==> config.mk <==
export PLATFORM = ihp-sg13g2
export DESIGN_NAME = prt_scaler_vsc_flat
export DESIGN_NICKNAME = d
export VERILOG_FILES = /design/src/rtl/prt_scaler_vsc_if.sv /design/src/rtl/prt_scaler_vsc.sv /design/src/flat_wrapper.sv
export SDC_FILE = /design/constraint.sdc
export NUM_CORES = 1
export LEC_CHECK = 0
export BUFFER_PORTS_ARGS = -buffer_cell sg13g2_buf_2
export CAP_MARGIN = 20
export CORE_ASPECT_RATIO = 0.7
export CORE_MARGIN = 35
export CORE_UTILIZATION = 46
export DETAILED_ROUTE_END_ITERATION = 10
export PLACE_DENSITY_LB_ADDON = 0.2
export SLEW_MARGIN = 20
export SYNTH_ARGS = -nofsm -noshare
export SYNTH_HDL_FRONTEND = slang
export SYNTH_SLANG_ARGS = --single-unit
==> constraint.sdc <==
create_clock -name clk -period 5.2 [get_ports clk]
set_input_delay 0.78 -clock clk [delete_from_list [all_inputs] [get_ports clk]]
set_output_delay 0.78 -clock clk [all_outputs]
set_load 0.005 [all_outputs]
==> src/rtl/prt_scaler_vsc_if.sv <==
// Control/handshake bundle for the vertical scaler line sequencer.
//   master : drives run enable, frame config, sync inputs and the fetch ack;
//            observes line-buffer commands, line outputs and status.
//   slave  : the sequencer itself (prt_scaler_vsc).
// Signals:
//   ctl_run        run enable; low forces idle and clears all outputs
//   cfg_src_lines  source active lines per frame
//   cfg_dst_lines  output active lines per frame
//   cfg_step       src/dst step, Q1.P_FRAC
//   vs, hs         vsync / hsync, rising edge marks frame / line start
//   src_ack        upstream reader accepted the pending source-line request
//   src_req        source-line fetch request, level, held until acked
//   lb_adv         one-cycle pulse: shift next source line into line buffer
//   line_en        current output line valid
//   last           bottom source line absent, datapath repeats top line
//   phase          bottom-line blend weight for current output line
//   sta_ufl        sticky: advance issued while a request was still pending
//   sta_busy       sequencer is mid-frame
interface prt_scaler_vsc_if #(
  parameter int P_LINE_W = 11,
  parameter int P_FRAC   = 12,
  parameter int P_PHASE  = 8
);
  logic                ctl_run;
  logic [P_LINE_W-1:0] cfg_src_lines;
  logic [P_LINE_W-1:0] cfg_dst_lines;
  logic [P_FRAC:0]     cfg_step;
  logic                vs;
  logic                hs;
  logic                src_ack;
  logic                src_req;
  logic                lb_adv;
  logic                line_en;
  logic                last;
  logic [P_PHASE-1:0]  phase;
  logic                sta_ufl;
  logic                sta_busy;

  modport master (
    output ctl_run, cfg_src_lines, cfg_dst_lines, cfg_step, vs, hs, src_ack,
    input  src_req, lb_adv, line_en, last, phase, sta_ufl, sta_busy
  );

  modport slave (
    input  ctl_run, cfg_src_lines, cfg_dst_lines, cfg_step, vs, hs, src_ack,
    output src_req, lb_adv, line_en, last, phase, sta_ufl, sta_busy
  );
endinterface

==> src/rtl/prt_scaler_vsc.sv <==
// Vertical scaler line sequencer (upscale 1x..2x).
// Primes the two-line buffer at frame start, then on every hsync computes the
// active source-line pair and blend phase, pulses line-buffer advances and
// handshakes source-line fetches with the upstream reader.
// Ports:
//   clk    system clock
//   rst_n  asynchronous active-low reset
//   bus    prt_scaler_vsc_if.slave (config, syncs, fetch handshake, outputs)
//
// state  | meaning
// -------+----------------------------------------------------------
// IDLE   | waiting for first vsync after reset / run enable
// PRIME0 | next hsync loads first source line into the line buffer
// PRIME1 | next hsync loads second source line
// RUN    | one output line per hsync; advance buffer when index moves
// DONE   | frame complete (or degenerate config); hsync ignored
module prt_scaler_vsc #(
  parameter int P_LINE_W = 11,
  parameter int P_FRAC   = 12,
  parameter int P_PHASE  = 8
) (
  input  logic             clk,
  input  logic             rst_n,
  prt_scaler_vsc_if.slave  bus
);

  localparam int ACC_W = P_LINE_W + P_FRAC;
  localparam logic [P_FRAC:0] STEP_ONE  = {1'b1, {P_FRAC{1'b0}}};
  localparam logic [P_FRAC:0] STEP_HALF = {2'b01, {(P_FRAC-1){1'b0}}};

  typedef enum logic [2:0] {
    S_IDLE, S_PRIME0, S_PRIME1, S_RUN, S_DONE
  } state_t;

  state_t              state;
  logic                vs_d, hs_d;
  logic [P_LINE_W-1:0] src_lines, dst_lines;
  logic [P_FRAC:0]     step;
  logic [ACC_W-1:0]    acc;
  logic [P_LINE_W-1:0] olc, loaded;

  logic                src_req_q, lb_adv_q, line_en_q, last_q, ufl_q, busy_q;
  logic [P_PHASE-1:0]  phase_q;

  logic                vs_re, hs_re, cfg_bad, is_last, need_adv, adv_now;
  logic [P_FRAC:0]     step_clamped;
  logic [ACC_W-1:0]    acc_next;
  logic [P_LINE_W-1:0] line_idx, next_idx;

  assign vs_re = bus.vs & ~vs_d;
  assign hs_re = bus.hs & ~hs_d;

  always_comb begin
    step_clamped = bus.cfg_step;
    if (bus.cfg_step == '0 || bus.cfg_step > STEP_ONE) step_clamped = STEP_ONE;
    else if (bus.cfg_step < STEP_HALF)                  step_clamped = STEP_HALF;
  end

  assign cfg_bad  = (bus.cfg_dst_lines == '0) || (bus.cfg_src_lines < P_LINE_W'(2));

  assign line_idx = acc[ACC_W-1:P_FRAC];
  assign acc_next = acc + ACC_W'(step);
  assign next_idx = acc_next[ACC_W-1:P_FRAC];
  // Bottom line of the pair (index+1) falls past the last source line.
  assign is_last  = ({1'b0, line_idx} + (P_LINE_W+1)'(1)) >= {1'b0, src_lines};
  // Advance only when the integer index moves and unfetched lines remain.
  assign need_adv = (next_idx > line_idx) && (loaded < src_lines);

  always_comb begin
    adv_now = 1'b0;
    if (hs_re && !vs_re) begin
      case (state)
        S_PRIME0, S_PRIME1: adv_now = 1'b1;
        S_RUN:              adv_now = (olc != dst_lines) && need_adv;
        default:            adv_now = 1'b0;
      endcase
    end
  end

  always_ff @(posedge clk or negedge rst_n) begin
    if (!rst_n) begin
      state     <= S_IDLE;
      vs_d      <= 1'b0;
      hs_d      <= 1'b0;
      src_lines <= '0;
      dst_lines <= '0;
      step      <= '0;
      acc       <= '0;
      olc       <= '0;
      loaded    <= '0;
      src_req_q <= 1'b0;
      lb_adv_q  <= 1'b0;
      line_en_q <= 1'b0;
      last_q    <= 1'b0;
      phase_q   <= '0;
      ufl_q     <= 1'b0;
      busy_q    <= 1'b0;
    end else begin
      vs_d <= bus.vs;
      hs_d <= bus.hs;
      if (!bus.ctl_run) begin
        state     <= S_IDLE;
        acc       <= '0;
        olc       <= '0;
        loaded    <= '0;
        src_req_q <= 1'b0;
        lb_adv_q  <= 1'b0;
        line_en_q <= 1'b0;
        last_q    <= 1'b0;
        phase_q   <= '0;
        ufl_q     <= 1'b0;
        busy_q    <= 1'b0;
      end else begin
        lb_adv_q <= adv_now;
        // A new request takes priority over an ack arriving the same cycle.
        if (adv_now)                  src_req_q <= 1'b1;
        else if (src_req_q && bus.src_ack) src_req_q <= 1'b0;
        if (adv_now && src_req_q)     ufl_q <= 1'b1;

        if (vs_re) begin
          src_lines <= bus.cfg_src_lines;
          dst_lines <= bus.cfg_dst_lines;
          step      <= step_clamped;
          acc       <= '0;
          olc       <= '0;
          loaded    <= '0;
          ufl_q     <= 1'b0;
          line_en_q <= 1'b0;
          last_q    <= 1'b0;
          phase_q   <= '0;
          if (cfg_bad) begin
            state  <= S_DONE;
            busy_q <= 1'b0;
          end else begin
            state  <= S_PRIME0;
            busy_q <= 1'b1;
          end
        end else if (hs_re) begin
          case (state)
            S_PRIME0: begin
              loaded <= P_LINE_W'(1);
              state  <= S_PRIME1;
            end
            S_PRIME1: begin
              loaded <= P_LINE_W'(2);
              state  <= S_RUN;
            end
            S_RUN: begin
              if (olc == dst_lines) begin
                line_en_q <= 1'b0;
                last_q    <= 1'b0;
                phase_q   <= '0;
                busy_q    <= 1'b0;
                state     <= S_DONE;
              end else begin
                line_en_q <= 1'b1;
                last_q    <= is_last;
                phase_q   <= is_last ? '0 : acc[P_FRAC-1 -: P_PHASE];
                if (need_adv) loaded <= loaded + P_LINE_W'(1);
                acc <= acc_next;
                olc <= olc + P_LINE_W'(1);
              end
            end
            default: ;
          endcase
        end
      end
    end
  end

  assign bus.src_req  = src_req_q;
  assign bus.lb_adv   = lb_adv_q;
  assign bus.line_en  = line_en_q;
  assign bus.last     = last_q;
  assign bus.phase    = phase_q;
  assign bus.sta_ufl  = ufl_q;
  assign bus.sta_busy = busy_q;

endmodule

==> src/flat_wrapper.sv <==
// flat-port wrapper written by rule: the top's interface ports become plain ports
module prt_scaler_vsc_flat 
#(
  parameter int P_LINE_W = 11,
  parameter int P_FRAC   = 12,
  parameter int P_PHASE  = 8
)
  (clk, rst_n, bus_ctl_run, bus_cfg_src_lines, bus_cfg_dst_lines, bus_cfg_step, bus_vs, bus_hs, bus_src_ack, bus_src_req, bus_lb_adv, bus_line_en, bus_last, bus_phase, bus_sta_ufl, bus_sta_busy);
  prt_scaler_vsc_if #(.P_LINE_W(P_LINE_W), .P_FRAC(P_FRAC), .P_PHASE(P_PHASE)) bus_i ();
  input  logic clk;
  input  logic rst_n;
  input wire logic [$bits(bus_i.ctl_run)-1:0] bus_ctl_run;
  input wire logic [$bits(bus_i.cfg_src_lines)-1:0] bus_cfg_src_lines;
  input wire logic [$bits(bus_i.cfg_dst_lines)-1:0] bus_cfg_dst_lines;
  input wire logic [$bits(bus_i.cfg_step)-1:0] bus_cfg_step;
  input wire logic [$bits(bus_i.vs)-1:0] bus_vs;
  input wire logic [$bits(bus_i.hs)-1:0] bus_hs;
  input wire logic [$bits(bus_i.src_ack)-1:0] bus_src_ack;
  output wire logic [$bits(bus_i.src_req)-1:0] bus_src_req;
  output wire logic [$bits(bus_i.lb_adv)-1:0] bus_lb_adv;
  output wire logic [$bits(bus_i.line_en)-1:0] bus_line_en;
  output wire logic [$bits(bus_i.last)-1:0] bus_last;
  output wire logic [$bits(bus_i.phase)-1:0] bus_phase;
  output wire logic [$bits(bus_i.sta_ufl)-1:0] bus_sta_ufl;
  output wire logic [$bits(bus_i.sta_busy)-1:0] bus_sta_busy;
  assign bus_i.ctl_run = bus_ctl_run;
  assign bus_i.cfg_src_lines = bus_cfg_src_lines;
  assign bus_i.cfg_dst_lines = bus_cfg_dst_lines;
  assign bus_i.cfg_step = bus_cfg_step;
  assign bus_i.vs = bus_vs;
  assign bus_i.hs = bus_hs;
  assign bus_i.src_ack = bus_src_ack;
  assign bus_src_req = bus_i.src_req;
  assign bus_lb_adv = bus_i.lb_adv;
  assign bus_line_en = bus_i.line_en;
  assign bus_last = bus_i.last;
  assign bus_phase = bus_i.phase;
  assign bus_sta_ufl = bus_i.sta_ufl;
  assign bus_sta_busy = bus_i.sta_busy;
  prt_scaler_vsc #(.P_LINE_W(P_LINE_W), .P_FRAC(P_FRAC), .P_PHASE(P_PHASE)) u_core (.clk(clk), .rst_n(rst_n), .bus(bus_i));
endmodule
# After elaboration in Yosys (flattened, before gate mapping)
# Index checks and enable logic that the tools add are counted.
# totals
ff_bits,99
in_bits,41
word_cells,117
# classes
add_sub_neg,4
n_lt_le_gt_ge,6
n_eq_ne,15
n_mux,55
bitwise,4
n_reduce_logical,17
# ops
op,n
$mux 23,5
$mux 11,10
$mux 8,6
$pmux 11 s3,1
$mux 13,2
$mux 1,24
$add 23x13->23,1
$add 11x1->11 const B,2
$mux 3,5
$ne 3x1->1 const B,5
$gt 13x13->1 const B,1
$logic_not 13->1,1
$lt 13x12->1 const B,1
$add 11x1->12 const B,1
$ge 12x11->1,1
$eq 11x11->1,1
$gt 11x11->1,1
$logic_not 11->1,1
$lt 11x11->1,1
$lt 11x2->1 const B,1
$ne 11x11->1,1
$pmux 3 s3,1
$reduce_and 3->1,3
$ne 4x2->1 const B,2
14 further kinds,23

# Longest topological paths before layout
# logic_depth
word_depth,10
depth_mapped,12
depth_no_buf,10

# Worst setup path after synthesis
# OpenSTA, ideal clock, no wires.
# synth_path
kind,input to register
from,in bus_vs
to,reg u_core.loaded[10]
setup_ns,0.127
t_arrival_ns,2.113
required_ns,5.073
setup_slack_ns,2.959
stages,10
path_buffers,0
path_cell_list,nor2b_1 -> nand2b_1 -> nor3_1 -> nor2_1 -> and3_1 -> nand4_1 -> nor4_2 -> nand3_1 -> or2_1 -> a22oi_1
# synth_between
elab_chain_len,3
word_cells_on_any_way,8
cone_classes,eq/ne (4); mux (2); bitwise (1); reduce/logical (1)
# synth_rtl
item,line_no,rtl
from (decl),flat_wrapper.sv:16,input wire logic [$bits(bus_i.vs)-1:0] bus_vs;
$and 1x1->1 (*),prt_scaler_vsc.sv:50,assign vs_re = bus.vs & ~vs_d;
$ne 5x1->1 (no source line) (tied with other cells),--,
$reduce_and 4->1 (no source line) / $mux 11 (equally long branches),--,
to (signal assigned),prt_scaler_vsc.sv:159,if (need_adv) loaded <= loaded + P_LINE_W'(1);
to (decl),prt_scaler_vsc.sv:40,"logic [P_LINE_W-1:0] olc, loaded;"
# Every way passes the cells marked *; elsewhere a longest branch is shown, timed or not.
# A chain may end at the register's enable or synchronous reset.

# Worst setup path in the final report
# Ends and elaborated chain as after synthesis.

==> flow_summary.json <==
{
  "p_per_area_mw_per_mm2": 174,
  "ios": 55,
  "ys_ff_latch": 99,
  "metal2Wirelength_mm": 9.81,
  "startpoint_type": "input pin",
  "antenna_found_initial": 0,
  "max_stage_delay_ns": 0.29,
  "chipHeight_um": 196,
  "setup_viol": 0,
  "cap_violations": 0,
  "cts_max_level": 4,
  "slowest_stage": "nor4_2",
  "dr_total_vias": 4678,
  "start_util_pct": 47.8,
  "post-cts-setup-buffers": 0,
  "detail-route-antenna-nets": 0,
  "failed_checks": "max-fanout violations",
  "p_sw_mw": 0.371,
  "drv_slew": 0,
  "p_int_mw": 1.65,
  "hpwl_mm": 15.7,
  "wl_metal3_mm": 9.76,
  "cp.arrival_ns": 2.68,
  "rsz0062_at_grt": "no",
  "fmax_mhz": 397,
  "nNetsFinal": 776,
  "pwr-share-seq_pct": 56.4,
  "clkTransAtPathRegs_ns": 0.03,
  "synth_fp_nets": 704,
  "drt_wl_total_mm": 19.8,
  "status": "finished, violations left",
  "fp.dieW_um": 249,
  "worstSetupPathType": "in -> reg",
  "grt_util_all_layers_pct": 5.43,
  "final.min_clock_period_ns": 2.52,
  "first_iter_violations": 207,
  "synth_ff_type": "dfrbpq_1",
  "cts_resized": 0,
  "worstMarginPinSlew_ns": 0.633,
  "clock_power_share_pct": 34.7,
  "placed_area_mm2": 0.0108,
  "viasPerCell": 6.27,
  "worst_slack_ns": 2.68,
  "yosysSeqAreaShare_pct": 46.8,
  "gp_congestion": 0.534,
  "top_layer": "Metal5",
  "setup-tns-final_ns": 0,
  "n_tap_cell": 0,
  "peakVddDrop_v": 0.00339,
  "syn_area_mm2": 0.0104,
  "hp-class": "reg -> reg",
  "clk-insertion-delay-late_ns": 0.30,
  "wl_per_cell_um": 26.5,
  "cts_buffer_depth": 2,
  "fin_hold_ws_ns": 0.282,
  "cts_buffers": 17,
  "port_buffers": 54,
  "grt_pass1_vias": 4948,
  "grt_pass1_wl_mm": 31.5,
  "grt_max_degree": 17,
  "clock_sinks": 99,
  "swShare_pct": 18.3,
  "core_area_mm2": 0.0217,
  "hold_violations": 0,
  "final_cell_area_mm2": 0.0117,
  "period_share_pct": 48.5,
  "netlist-cell-type-count": 31,
  "root_buffer": "buf_8",
  "worstPathRequired_ns": 5.36,
  "drtPass1Iterations": 4,
  "fin_skew_ns": 0.00918,
  "place_ws_ns": 2.41,
  "drc": 0,
  "comb_power_share_pct": 9.0,
  "critPathMaxFanout": 8,
  "avgSynthCellArea_um2": 15.6,
  "power.leakage_nw": 692,
  "drive_gt1_share_pct": 10.7,
  "die-area_mm2": 0.0488,
  "rows": 32,
  "drv_fanout": 1,
  "endpoint_kind": "register",
  "relSlewSlack_pct": 74.7,
  "yosysWarnings": 1,
  "holdBufCountCts": 0,
  "wl_metal4_um": 202,
  "synth_cells": 663,
  "crit_chain": "buf_2, nor2b_1, nand2b_1, buf_1, nor3_1, nor2_1, and3_1, nand4_1, nor4_2, nand3_1, or2_1, a22oi_1",
  "cts_tree": "done",
  "antennaDiodeCount": 0,
  "synthToLayoutAreaGrowth_pct": 12.5,
  "gr-total-overflow": 0
}
## state kept, by name, summed over array words and instances (netlist names), 3 cells and up
register	flops
u_core.src_lines	11
u_core.state	3
u_core.dst_lines	11
u_core.bus.phase	8
u_core.acc	23
u_core.olc	11
u_core.loaded	11
u_core.step	13
## final cells by class
cell class	instances	area (µm²)
inverters	41	223
clock buffers	17	749
repair buffers	90	751
multi-input cells	486	5010
clock inverters	13	70.8
fillers	1183	10000
flip-flops and latches	99	4850
## Yosys cell counts, types with 2 or more instances
library cell / n / area share, %
and3_1: 2 / 0.25
nand2_1: 55 / 3.9
and2_1: 13 / 1.1
buf_1: 35 / 2.5
mux2_1: 23 / 4.0
a221oi_1: 8 / 1.1
nand3_1: 29 / 2.5
nor4_1: 12 / 1.3
a21oi_2: 2 / 0.28
nor2b_1: 12 / 1.1
o21ai_1: 60 / 5.3
nand4_1: 15 / 1.6
nor4_2: 5 / 1.1
a21o_1: 12 / 1.5
a21oi_1: 37 / 3.2
xnor2_1: 36 / 5.0
nor3_2: 2 / 0.32
nand3b_1: 7 / 0.86
and4_1: 2 / 0.28
nand2b_1: 24 / 2.1
or3_1: 6 / 0.74
or2_1: 9 / 0.79
a22oi_1: 12 / 1.3
nor2_1: 65 / 4.6
xor2_1: 17 / 2.4
dfrbpq_1: 99 / 47
inv_1: 41 / 2.2
nor3_1: 20 / 1.8
## final timing paths
check                               startpoint             endpoint  slack, ns  depth (start not counted)
setup reg to reg                u_core.step[0]       u_core.acc[19]       2.90                         10
setup / recovery                        bus_vs    u_core.loaded[10]       2.68                         12
hold reg to reg            u_core.bus.phase[4]  u_core.bus.phase[4]       0.28                          2
max in group asynchronous                rst_n  u_core.src_lines[3]       3.46                          5
hold / removal             u_core.bus.phase[4]  u_core.bus.phase[4]       0.28                          2
min in group asynchronous                rst_n       u_core.step[5]       0.73                          1
## logic make-up after synthesis
kind of cell / share of synthesized area [%]
muxes: 4.03
xor gates and xnor gates: 7.43
AOI/OAI and AO/OA: 12.6
buffers and inverters: 4.84
DFF: 46.8
and+or+nand+nor: 24.2
## power groups by stage
stage / logic [mW] / clock network [mW] / registers, mW
after CTS: 0.183 / 0.711 / 1.14
after floorplan: 0.133 / 0 / 1.13
after detailed placement: 0.182 / 0 / 1.15
final: 0.182 / 0.702 / 1.14
after global placement: 0.178 / 0 / 1.15
after global routing: 0.203 / 0.741 / 1.15
## cell usage in the layout (no fill, tap or decap), types with 15 or more instances in the layout
cell type,Yosys,routed
a21oi_1,37,37
buf_1,35,36
buf_16,0,16
buf_2,1,54
dfrbpq_1,99,99
inv_1,41,54
mux2_1,23,23
nand2_1,55,55
nand2b_1,24,24
nand3_1,29,29
nand4_1,15,15
nor2_1,65,65
nor3_1,20,20
o21ai_1,60,60
xnor2_1,36,36
xor2_1,17,17
## stage by stage
stage	util [%]	total power, mW	std cells
after floorplan	-	1.27	663
after global routing	53.8	2.09	746
final	53.8	2.03	746
after detailed placement	50.0	1.33	716
after CTS	53.8	2.04	746
after global placement	50.0	1.33	716
## routing by layer
layer	vias up	global-route usage (%)
Metal5	-	0
Metal4	2	0
Metal2	2129	12.1
Metal1	2504	-
Metal3	43	9.83
## critical path: cells and delay by family
kind | cells | cell delay (ns)
AOI/OAI and AO/OA | 1 | 0.08
buffers and inverters | 2 | 0.22
and+or+nand+nor | 9 | 1.59
Power figures use the tool's default switching activity.
